`config.mk`:
```
export PLATFORM = ihp-sg13g2
export DESIGN_NAME = id_ex_stage_flat
export DESIGN_NICKNAME = d
export VERILOG_FILES = /design/src/rtl/pipe_pkg.sv /design/src/rtl/id_ex_stage_if.sv /design/src/rtl/hazard_unit.sv /design/src/rtl/id_ex_stage.sv /design/src/flat_wrapper.sv
export SDC_FILE = /design/constraint.sdc
export NUM_CORES = 1
export LEC_CHECK = 0
export ABC_AREA = 1
export BUFFER_PORTS_ARGS = -buffer_cell sg13g2_buf_2
export CORE_ASPECT_RATIO = 1.5
export CORE_MARGIN = 18
export CORE_UTILIZATION = 55
export CTS_CLUSTER_SIZE = 6
export DETAILED_ROUTE_END_ITERATION = 12
export MAX_ROUTING_LAYER = Metal4
export PLACE_DENSITY = 0.95
export SLEW_MARGIN = 0
export SYNTH_ARGS = -nofsm -noshare
export SYNTH_HDL_FRONTEND = slang
export SYNTH_SLANG_ARGS = --single-unit
```
`constraint.sdc`:
```
create_clock -name clk -period 2.15 [get_ports clk]
set_clock_uncertainty 0.05 [all_clocks]
set_input_delay 0.3225 -clock clk [delete_from_list [all_inputs] [get_ports clk]]
set_output_delay 0.3225 -clock clk [all_outputs]
set_load 0.02 [all_outputs]
```
`src/rtl/pipe_pkg.sv`:
```
// Shared widths, the hard-wired zero register and ALU operation encodings
// for the pipelined datapath.
package pipe_pkg;

    localparam int DATA_WIDTH     = 32;
    localparam int REG_ADDR_WIDTH = 5;
    localparam int ALU_OP_WIDTH   = 4;

    localparam logic [REG_ADDR_WIDTH-1:0] REG_ZERO = '0;

    typedef enum logic [ALU_OP_WIDTH-1:0] {
        ALU_ADD = 4'd0,
        ALU_SUB = 4'd1,
        ALU_AND = 4'd2,
        ALU_OR  = 4'd3,
        ALU_XOR = 4'd4,
        ALU_SLT = 4'd5,
        ALU_SLL = 4'd6,
        ALU_SRL = 4'd7
    } alu_op_e;

endpackage

```
`src/rtl/id_ex_stage_if.sv`:
```
// Bundle of ID-side, register-file, write-back, control and EX-side signals
// around the ID/EX stage. The slave modport is the stage itself.
interface id_ex_stage_if #(
    parameter int DATA_WIDTH     = pipe_pkg::DATA_WIDTH,
    parameter int REG_ADDR_WIDTH = pipe_pkg::REG_ADDR_WIDTH,
    parameter int ALU_OP_WIDTH   = pipe_pkg::ALU_OP_WIDTH
);

    logic                      id_valid;
    logic [REG_ADDR_WIDTH-1:0] id_rs;
    logic [REG_ADDR_WIDTH-1:0] id_rt;
    logic [REG_ADDR_WIDTH-1:0] id_rd;
    logic [DATA_WIDTH-1:0]     id_imm;
    logic [ALU_OP_WIDTH-1:0]   id_alu_op;
    logic                      id_mem_read;
    logic                      id_reg_write;

    logic [REG_ADDR_WIDTH-1:0] rf_read_sel_1;
    logic [REG_ADDR_WIDTH-1:0] rf_read_sel_2;
    logic [DATA_WIDTH-1:0]     rf_read_data_1;
    logic [DATA_WIDTH-1:0]     rf_read_data_2;

    logic                      wb_write_enable;
    logic [REG_ADDR_WIDTH-1:0] wb_write_select;
    logic [DATA_WIDTH-1:0]     wb_write_data;

    logic                      flush;
    logic                      ex_hold;
    logic                      stall;

    logic                      ex_valid;
    logic [DATA_WIDTH-1:0]     ex_op_a;
    logic [DATA_WIDTH-1:0]     ex_op_b;
    logic [DATA_WIDTH-1:0]     ex_imm;
    logic [REG_ADDR_WIDTH-1:0] ex_rs;
    logic [REG_ADDR_WIDTH-1:0] ex_rt;
    logic [REG_ADDR_WIDTH-1:0] ex_rd;
    logic [ALU_OP_WIDTH-1:0]   ex_alu_op;
    logic                      ex_mem_read;
    logic                      ex_reg_write;

    modport slave (
        input  id_valid, id_rs, id_rt, id_rd, id_imm, id_alu_op, id_mem_read, id_reg_write,
        output rf_read_sel_1, rf_read_sel_2,
        input  rf_read_data_1, rf_read_data_2,
        input  wb_write_enable, wb_write_select, wb_write_data,
        input  flush, ex_hold,
        output stall,
        output ex_valid, ex_op_a, ex_op_b, ex_imm, ex_rs, ex_rt, ex_rd, ex_alu_op,
               ex_mem_read, ex_reg_write
    );

    modport master (
        output id_valid, id_rs, id_rt, id_rd, id_imm, id_alu_op, id_mem_read, id_reg_write,
        input  rf_read_sel_1, rf_read_sel_2,
        output rf_read_data_1, rf_read_data_2,
        output wb_write_enable, wb_write_select, wb_write_data,
        output flush, ex_hold,
        input  stall,
        input  ex_valid, ex_op_a, ex_op_b, ex_imm, ex_rs, ex_rt, ex_rd, ex_alu_op,
               ex_mem_read, ex_reg_write
    );

endinterface

```
`src/rtl/hazard_unit.sv`:
```
// Combinational load-use detection against the instruction in EX and the
// resulting front-end stall request.
module hazard_unit
    import pipe_pkg::*;
#(
    parameter int REG_ADDR_WIDTH = pipe_pkg::REG_ADDR_WIDTH
) (
    input  logic                      id_valid_i,
    input  logic [REG_ADDR_WIDTH-1:0] id_rs_i,
    input  logic [REG_ADDR_WIDTH-1:0] id_rt_i,
    input  logic                      ex_valid_i,
    input  logic                      ex_mem_read_i,
    input  logic [REG_ADDR_WIDTH-1:0] ex_rt_i,
    input  logic                      flush_i,
    input  logic                      ex_hold_i,
    output logic                      load_use_o,
    output logic                      stall_o
);

    logic ex_rt_nonzero;
    logic ex_rt_match;

    assign ex_rt_nonzero = (ex_rt_i != REG_ADDR_WIDTH'(REG_ZERO));
    assign ex_rt_match   = (ex_rt_i == id_rs_i) || (ex_rt_i == id_rt_i);

    assign load_use_o = id_valid_i & ex_valid_i & ex_mem_read_i & ex_rt_nonzero & ex_rt_match;

    // A taken branch kills the dependent instruction, so it need not wait.
    assign stall_o = (load_use_o & ~flush_i) | ex_hold_i;

endmodule

```
`src/rtl/id_ex_stage.sv`:
```
// Operand fetch with WB-to-ID bypass and the ID/EX pipeline register,
// including load-use bubbles, branch flush and downstream hold.
module id_ex_stage
    import pipe_pkg::*;
#(
    parameter int DATA_WIDTH     = pipe_pkg::DATA_WIDTH,
    parameter int REG_ADDR_WIDTH = pipe_pkg::REG_ADDR_WIDTH,
    parameter int ALU_OP_WIDTH   = pipe_pkg::ALU_OP_WIDTH
) (
    input logic          clk,
    input logic          rst,
    id_ex_stage_if.slave bus
);

    typedef struct packed {
        logic                      valid;
        logic [DATA_WIDTH-1:0]     op_a;
        logic [DATA_WIDTH-1:0]     op_b;
        logic [DATA_WIDTH-1:0]     imm;
        logic [REG_ADDR_WIDTH-1:0] rs;
        logic [REG_ADDR_WIDTH-1:0] rt;
        logic [REG_ADDR_WIDTH-1:0] rd;
        logic [ALU_OP_WIDTH-1:0]   alu_op;
        logic                      mem_read;
        logic                      reg_write;
    } ex_fields_t;

    ex_fields_t            ex_q;
    ex_fields_t            ex_d;
    logic [DATA_WIDTH-1:0] op_a;
    logic [DATA_WIDTH-1:0] op_b;
    logic                  load_use;

    // The register file commits on the same edge we capture, so its read
    // port is stale for the register WB is writing this cycle.
    function automatic logic [DATA_WIDTH-1:0] select_operand(
        input logic [REG_ADDR_WIDTH-1:0] sel,
        input logic [DATA_WIDTH-1:0]     rf_data,
        input logic                      wb_en,
        input logic [REG_ADDR_WIDTH-1:0] wb_sel,
        input logic [DATA_WIDTH-1:0]     wb_data
    );
        if (sel == REG_ADDR_WIDTH'(REG_ZERO)) begin
            return '0;
        end else if (wb_en && (wb_sel == sel)) begin
            return wb_data;
        end
        return rf_data;
    endfunction

    assign bus.rf_read_sel_1 = bus.id_rs;
    assign bus.rf_read_sel_2 = bus.id_rt;

    assign op_a = select_operand(bus.id_rs, bus.rf_read_data_1,
                                 bus.wb_write_enable, bus.wb_write_select, bus.wb_write_data);
    assign op_b = select_operand(bus.id_rt, bus.rf_read_data_2,
                                 bus.wb_write_enable, bus.wb_write_select, bus.wb_write_data);

    hazard_unit #(
        .REG_ADDR_WIDTH (REG_ADDR_WIDTH)
    ) u_hazard_unit (
        .id_valid_i    (bus.id_valid),
        .id_rs_i       (bus.id_rs),
        .id_rt_i       (bus.id_rt),
        .ex_valid_i    (ex_q.valid),
        .ex_mem_read_i (ex_q.mem_read),
        .ex_rt_i       (ex_q.rt),
        .flush_i       (bus.flush),
        .ex_hold_i     (bus.ex_hold),
        .load_use_o    (load_use),
        .stall_o       (bus.stall)
    );

    // NOTE: ex_d is given a full default before any branch so no path through
    // this block leaves it unassigned and a latch is never inferred.
    always_comb begin
        ex_d = ex_q;
        if (bus.flush) begin
            ex_d = '0;
        end else if (bus.ex_hold) begin
            ex_d = ex_q;
        end else if (load_use) begin
            ex_d = '0;
        end else begin
            ex_d.valid     = bus.id_valid;
            ex_d.op_a      = op_a;
            ex_d.op_b      = op_b;
            ex_d.imm       = bus.id_imm;
            ex_d.rs        = bus.id_rs;
            ex_d.rt        = bus.id_rt;
            ex_d.rd        = bus.id_rd;
            ex_d.alu_op    = bus.id_alu_op;
            ex_d.mem_read  = bus.id_mem_read  & bus.id_valid;
            ex_d.reg_write = bus.id_reg_write & bus.id_valid;
        end
    end

    // NOTE: state registers use non-blocking assignment so every flop samples
    // pre-edge values regardless of process ordering.
    always_ff @(posedge clk) begin
        if (rst) begin
            ex_q <= '0;
        end else begin
            ex_q <= ex_d;
        end
    end

    assign bus.ex_valid     = ex_q.valid;
    assign bus.ex_op_a      = ex_q.op_a;
    assign bus.ex_op_b      = ex_q.op_b;
    assign bus.ex_imm       = ex_q.imm;
    assign bus.ex_rs        = ex_q.rs;
    assign bus.ex_rt        = ex_q.rt;
    assign bus.ex_rd        = ex_q.rd;
    assign bus.ex_alu_op    = ex_q.alu_op;
    assign bus.ex_mem_read  = ex_q.mem_read;
    assign bus.ex_reg_write = ex_q.reg_write;

endmodule

```
`src/flat_wrapper.sv`:
```
// flat-port wrapper written by rule: the top's interface ports become plain ports
module id_ex_stage_flat import pipe_pkg::*;
#(
    parameter int DATA_WIDTH     = pipe_pkg::DATA_WIDTH,
    parameter int REG_ADDR_WIDTH = pipe_pkg::REG_ADDR_WIDTH,
    parameter int ALU_OP_WIDTH   = pipe_pkg::ALU_OP_WIDTH
)
  (clk, rst, bus_id_valid, bus_id_rs, bus_id_rt, bus_id_rd, bus_id_imm, bus_id_alu_op, bus_id_mem_read, bus_id_reg_write, bus_rf_read_sel_1, bus_rf_read_sel_2, bus_rf_read_data_1, bus_rf_read_data_2, bus_wb_write_enable, bus_wb_write_select, bus_wb_write_data, bus_flush, bus_ex_hold, bus_stall, bus_ex_valid, bus_ex_op_a, bus_ex_op_b, bus_ex_imm, bus_ex_rs, bus_ex_rt, bus_ex_rd, bus_ex_alu_op, bus_ex_mem_read, bus_ex_reg_write);
  id_ex_stage_if #(.DATA_WIDTH(DATA_WIDTH), .REG_ADDR_WIDTH(REG_ADDR_WIDTH), .ALU_OP_WIDTH(ALU_OP_WIDTH)) bus_i ();
  input logic clk;
  input logic rst;
  input wire logic [$bits(bus_i.id_valid)-1:0] bus_id_valid;
  input wire logic [$bits(bus_i.id_rs)-1:0] bus_id_rs;
  input wire logic [$bits(bus_i.id_rt)-1:0] bus_id_rt;
  input wire logic [$bits(bus_i.id_rd)-1:0] bus_id_rd;
  input wire logic [$bits(bus_i.id_imm)-1:0] bus_id_imm;
  input wire logic [$bits(bus_i.id_alu_op)-1:0] bus_id_alu_op;
  input wire logic [$bits(bus_i.id_mem_read)-1:0] bus_id_mem_read;
  input wire logic [$bits(bus_i.id_reg_write)-1:0] bus_id_reg_write;
  output wire logic [$bits(bus_i.rf_read_sel_1)-1:0] bus_rf_read_sel_1;
  output wire logic [$bits(bus_i.rf_read_sel_2)-1:0] bus_rf_read_sel_2;
  input wire logic [$bits(bus_i.rf_read_data_1)-1:0] bus_rf_read_data_1;
  input wire logic [$bits(bus_i.rf_read_data_2)-1:0] bus_rf_read_data_2;
  input wire logic [$bits(bus_i.wb_write_enable)-1:0] bus_wb_write_enable;
  input wire logic [$bits(bus_i.wb_write_select)-1:0] bus_wb_write_select;
  input wire logic [$bits(bus_i.wb_write_data)-1:0] bus_wb_write_data;
  input wire logic [$bits(bus_i.flush)-1:0] bus_flush;
  input wire logic [$bits(bus_i.ex_hold)-1:0] bus_ex_hold;
  output wire logic [$bits(bus_i.stall)-1:0] bus_stall;
  output wire logic [$bits(bus_i.ex_valid)-1:0] bus_ex_valid;
  output wire logic [$bits(bus_i.ex_op_a)-1:0] bus_ex_op_a;
  output wire logic [$bits(bus_i.ex_op_b)-1:0] bus_ex_op_b;
  output wire logic [$bits(bus_i.ex_imm)-1:0] bus_ex_imm;
  output wire logic [$bits(bus_i.ex_rs)-1:0] bus_ex_rs;
  output wire logic [$bits(bus_i.ex_rt)-1:0] bus_ex_rt;
  output wire logic [$bits(bus_i.ex_rd)-1:0] bus_ex_rd;
  output wire logic [$bits(bus_i.ex_alu_op)-1:0] bus_ex_alu_op;
  output wire logic [$bits(bus_i.ex_mem_read)-1:0] bus_ex_mem_read;
  output wire logic [$bits(bus_i.ex_reg_write)-1:0] bus_ex_reg_write;
  assign bus_i.id_valid = bus_id_valid;
  assign bus_i.id_rs = bus_id_rs;
  assign bus_i.id_rt = bus_id_rt;
  assign bus_i.id_rd = bus_id_rd;
  assign bus_i.id_imm = bus_id_imm;
  assign bus_i.id_alu_op = bus_id_alu_op;
  assign bus_i.id_mem_read = bus_id_mem_read;
  assign bus_i.id_reg_write = bus_id_reg_write;
  assign bus_rf_read_sel_1 = bus_i.rf_read_sel_1;
  assign bus_rf_read_sel_2 = bus_i.rf_read_sel_2;
  assign bus_i.rf_read_data_1 = bus_rf_read_data_1;
  assign bus_i.rf_read_data_2 = bus_rf_read_data_2;
  assign bus_i.wb_write_enable = bus_wb_write_enable;
  assign bus_i.wb_write_select = bus_wb_write_select;
  assign bus_i.wb_write_data = bus_wb_write_data;
  assign bus_i.flush = bus_flush;
  assign bus_i.ex_hold = bus_ex_hold;
  assign bus_stall = bus_i.stall;
  assign bus_ex_valid = bus_i.ex_valid;
  assign bus_ex_op_a = bus_i.ex_op_a;
  assign bus_ex_op_b = bus_i.ex_op_b;
  assign bus_ex_imm = bus_i.ex_imm;
  assign bus_ex_rs = bus_i.ex_rs;
  assign bus_ex_rt = bus_i.ex_rt;
  assign bus_ex_rd = bus_i.ex_rd;
  assign bus_ex_alu_op = bus_i.ex_alu_op;
  assign bus_ex_mem_read = bus_i.ex_mem_read;
  assign bus_ex_reg_write = bus_i.ex_reg_write;
  id_ex_stage #(.DATA_WIDTH(DATA_WIDTH), .REG_ADDR_WIDTH(REG_ADDR_WIDTH), .ALU_OP_WIDTH(ALU_OP_WIDTH)) u_core (.clk(clk), .rst(rst), .bus(bus_i));
endmodule
```
### Word-level counts from Yosys, hierarchy flattened

Cells that the tools add are included.

* flip-flop bits (word level): 118
* RAM bits: 0
* memories kept: 0
* bits in latches: 0
* logic and storage cells: 41
* ROM bits: 0
* output and inout bits: 129

* reductions and logical operators: 7
* muxes and demuxes: 11
* divide/modulo/power cells: 0
* $mul: 0
* shift operators: 0
* equal/unequal tests: 4
* bitwise operators: 9
* order comparisons: 0
* add/subtract/negate cells: 0

Operators with widths (number)
* 32-bit 2-to-1 mux: 6
* 118-bit 2-to-1 mux: 1
* 5-bit equality test: 4
* 5-bit zero test: 2
* 1-bit AND: 7
* 5-bit nonzero test: 1
* 1-bit 2-to-1 mux: 4
* 1-bit logical AND: 2
* 2-bit OR reduction: 1
* 1-bit logical OR: 1
* 1-bit NOT: 1
* 1-bit bitwise OR: 1

### Depth between registers and ports, before layout

* word-level depth: 6
* mapped depth: 11

### Hierarchy

Synthesis repeated with hierarchy kept, for this count alone.

* cell total of the unflattened synthesis: 699
* area total of the unflattened synthesis: 10797.4 um^2

Modules (own cells, without submodules)
* id_ex_stage: sequential area each 5780.7 um^2, area an instance 10494.4 um^2, cells each 670, times used 1
* hazard_unit: sequential area each 0.0 um^2, area an instance 303.0 um^2, cells each 29, times used 1

### Worst setup path before layout

OpenSTA, ideal clock, no wires.

* path kind: input to output
* start point: input port bus_id_rt[4]
* end point: output port bus_stall
* stages on the path: 7
* arrival: 0.938 ns
* data required time: 1.778 ns
* setup slack: 0.840 ns
* buffers on the path: 0
* cell sequence: xnor2_1 > nand2_1 > nor2_1 > nand2_1 > nand2_2 > nand2_1 > o21ai_1

* cells in the longest elaborated chain, start to end: 5

Ends and longest elaborated chain
* start: declaration: line flat_wrapper.sv:14 `input wire logic [$bits(bus_i.id_rt)-1:0] bus_id_rt;`
* 5-bit equality test: line hazard_unit.sv:24 `assign ex_rt_match = (ex_rt_i == id_rs_i) || (ex_rt_i == id_rt_i);`
* 1-bit logical OR: line hazard_unit.sv:24
* 1-bit AND: line hazard_unit.sv:26 `assign load_use_o = id_valid_i & ex_valid_i & ex_mem_read_i & ex_rt_nonzero & ex_rt_match;`
* 1-bit AND: line hazard_unit.sv:29 `assign stall_o = (load_use_o & ~flush_i) | ex_hold_i;`
* 1-bit bitwise OR: line hazard_unit.sv:29
* end: declaration: line flat_wrapper.sv:29 `output wire logic [$bits(bus_i.stall)-1:0] bus_stall;`

Every way passes these cells.

### Final worst setup path

* start point: register u_core.ex_q, in the netlist u_core.bus.ex_rt[2]
* end point: output port bus_stall

* cells in the longest elaborated chain, start to end: 5
* elaborated cells on any way between the ends: 8

Ends and longest elaborated chain
* start: declaration: line id_ex_stage.sv:28 `ex_fields_t ex_q;`
* start signal: assignment: line id_ex_stage.sv:102 `ex_q <= '0;`
* start signal: assignment: line id_ex_stage.sv:104 `ex_q <= ex_d;`
* 5-bit nonzero test / 5-bit equality test (equally long branches): line hazard_unit.sv:23, hazard_unit.sv:24
* 1-bit AND / 1-bit logical OR (equally long branches): line hazard_unit.sv:26, hazard_unit.sv:24
* 1-bit AND (*): line hazard_unit.sv:26
* 1-bit AND (*): line hazard_unit.sv:29
* 1-bit bitwise OR (*): line hazard_unit.sv:29

Mark *: on every way between the ends. The rest lies on a longest branch, timed or not.

==> results.sh <==
export IMPL_synth_warnings=1
export IMPL_clk_latency_ns=0.37
export IMPL_critPathSlowestCell="dfrbpq_1"
export IMPL_cp_arrival_ns=1.42
export IMPL_cp_data_required_time_ns=1.78
export IMPL_placed_cell_area_sq_um=15300
export IMPL_route_detailed_drc=0
export IMPL_area_growth_syn_to_layout_pct=41.8
export IMPL_cts_tree="built"
export IMPL_dr_pass1_iters=5
export IMPL_final_setup_tns_ns=0
export IMPL_relSlewSlack_pct=86.1
export IMPL_vias=7935
export IMPL_finalHoldViolCount=0
export IMPL_critPathLaunchType="flop"
export IMPL_wire_per_inst_um=29.3
export IMPL_gp_routability_congestion=0.773
export IMPL_grt_remaining_overflow=0
export IMPL_cts_max_path_buffers=3
export IMPL_cts_resized=0
export IMPL_critPathMaxFanout=5
export IMPL_cp_cell_sequence="xnor2_1 > nand2_1 > nor2_1 > nand2_1 > nand2_2 > nand2_1 > o21ai_1 > buf_2"
export IMPL_insertedDiodeCount=0
export IMPL_clk_pin_slew_ns=0.02
export IMPL_drive_gt1_share_pct=26.1
export IMPL_synth_top_area_share_pct=48.5
export IMPL_netlist_instances=867
export IMPL_fin_crit_sh_pct=83.3
export IMPL_pre_cts_ws_ns=0.388
export IMPL_synth_top_area_cell="dfrbpq_1"
export IMPL_avgSynthCellArea_sq_um=13.7
export IMPL_grt_pass1_wl_mm=57.5
export IMPL_whs_ns=0.0843
export IMPL_crit_path_max_incr_delay_ns=0.25
export IMPL_p_leak_uw=0.408
export IMPL_synth_area_leaders="dfrbpq_1 (49%), nand2_1 (21%), a21oi_1 (9.2%)"
export IMPL_antenna_found_initial=0
export IMPL_synthTopCellsByCount="nand2_1 (344), a21oi_1 (121), dfrbpq_1 (118), nor2_1 (71), buf_1 (48)"
export IMPL_ys_flop_type="dfrbpq_1"
export IMPL_fin_total_pwr_uw=6790
export IMPL_fin_crit_ns=1.79
export IMPL_ctsHoldBuffers=0
export IMPL_slew_violations=0
export IMPL_grt_pass1_vias=7462
export IMPL_htreeDepth=5
export IMPL_dieArea_sq_um=33800
export IMPL_synth_seq_area_share_pct=48.5
export IMPL_cts_buffers=49
export IMPL_path_common_cell="nand2_1"
export IMPL_drv_fanout=1
export IMPL_cts_root_buf="buf_8"
export IMPL_routed_wirelength_mm=39.6
export IMPL_initial_utilization_pct=56.1
export IMPL_nets=1503
export IMPL_worst_pin_slew_ns=0.347
export IMPL_holdCritPathClass="input port to flop"
export IMPL_core_area_sq_um=21200
export IMPL_setup_viol=0
export IMPL_synth_cell_types=22
export IMPL_io_buffers=288
export IMPL_setup_ws_ns=0.359
export IMPL_maxCapViolCount=0
export IMPL_powerDensity_nw_per_um2=402
export IMPL_fin_area_sq_um=16900
export IMPL_rows=47
export IMPL_irDropWorstVdd_mv=14.2
export IMPL_status="finished, violations left"
export IMPL_cts_sinks=118
export IMPL_postCtsSetupRepairBufs=0
export IMPL_grt_max_degree=17
export IMPL_fmax_ghz=0.558
export IMPL_critical_path_endpoint_type="output port"
export IMPL_tapCellCount=0
export IMPL_vias_per_cell=5.87
export IMPL_worstSetupPathType="flop to output port"
export IMPL_syn_area_sq_um=11900
export IMPL_ios=289
export IMPL_drt_iter0_drc=641
export IMPL_fp_dieW_um=156
export IMPL_synth_most_common_cell="nand2_1"
export IMPL_synth_seq_cells=118
export IMPL_hpwl_mm=28.9
export IMPL_dieHeight_um=216
export IMPL_grt_usage_pct=21.3
export IMPL_violations="fanout limit"
export IMPL_ant_nets=0
export IMPL_rsz0062_at_grt="false"
## metal layers
layer	global-route usage (%)	wire (um)	up-vias
Metal1	-	-	3708
Metal2	40.8	19700	3674
Metal3	21.4	16000	553
Metal4	1.66	3880	0
Metal5	-	0	-
## layout make-up
type	count	area (sq um)
sequential	118	5780
tie	118	856
multi-input combinational	637	5200
fill	828	4330
clock inverter	10	54.4
inverter	39	214
clock buffer	49	1500
timing repair buffer	380	3290
## stage by stage
step / utilization, % / std cells
CTS: 79.6 / 1351
global route: 79.6 / 1351
floorplan: - / 984
finish: 79.6 / 1351
detailed placement: 72.2 / 1292
global placement: 72.2 / 1292
## registers in the layout, summed over array words and instances (netlist names)
register,flops
u_core.bus.ex_alu_op,4
u_core.bus.ex_imm,32
u_core.bus.ex_mem_read,1
u_core.bus.ex_op_a,32
u_core.bus.ex_op_b,32
u_core.bus.ex_rd,5
u_core.bus.ex_reg_write,1
u_core.bus.ex_rs,5
u_core.bus.ex_rt,5
u_core.bus.ex_valid,1
## final timing paths
kind / startpoint / end / slack [ns] / cells after the start
setup / recovery: u_core.bus.ex_rt[2] / bus_stall / 0.36 / 8
setup reg to reg: u_core.bus.ex_rt[2] / u_core.bus.ex_imm[15] / 0.40 / 10
hold / removal: bus_id_alu_op[3] / u_core.bus.ex_alu_op[3] / 0.08 / 3
hold reg to reg: u_core.bus.ex_alu_op[0] / u_core.bus.ex_alu_op[0] / 0.26 / 2
## critical path, delay by kind of cell (launching register included)
family | cells | cell delay, ns
XOR/XNOR | 1 | 0.13
buffers and inverters | 1 | 0.13
AND/OR/NAND/NOR | 5 | 0.41
flip-flops | 1 | 0.25
AO/OA/AOI/OAI | 1 | 0.12
## power breakdown
part	internal [uW]	total, uW	switching (uW)
Combinational	206	551	345
Sequential	3060	3090	28.6
Clock	2220	3160	940
Total	5480	6790	1310
## cell families (layout without fill, tap and decap cells)
family          count (synthesis)  count (layout)  share of synthesized area, %
simple gates                  494             494                          31.9
xor+xnor                       17              17                          2.07
buf+inv                       111             478                          7.81
flops                         118             118                          48.5
compound gates                126             126                          9.68
other cells                     1             118                        0.0609
## layout by cell type, fill, tap and decap left out, types with 3 or more instances in the layout
cell	n
buf_1	87
tiehi	118
inv_1	48
nor2_2	4
nand2_1	344
buf_16	16
xnor2_1	12
xor2_1	5
dfrbpq_1	118
nor2_1	71
o21ai_1	3
nand3_1	36
buf_8	33
nand4_1	32
buf_2	293
a21oi_1	121
nand2_2	3
Power figures use the tool's default switching activity.
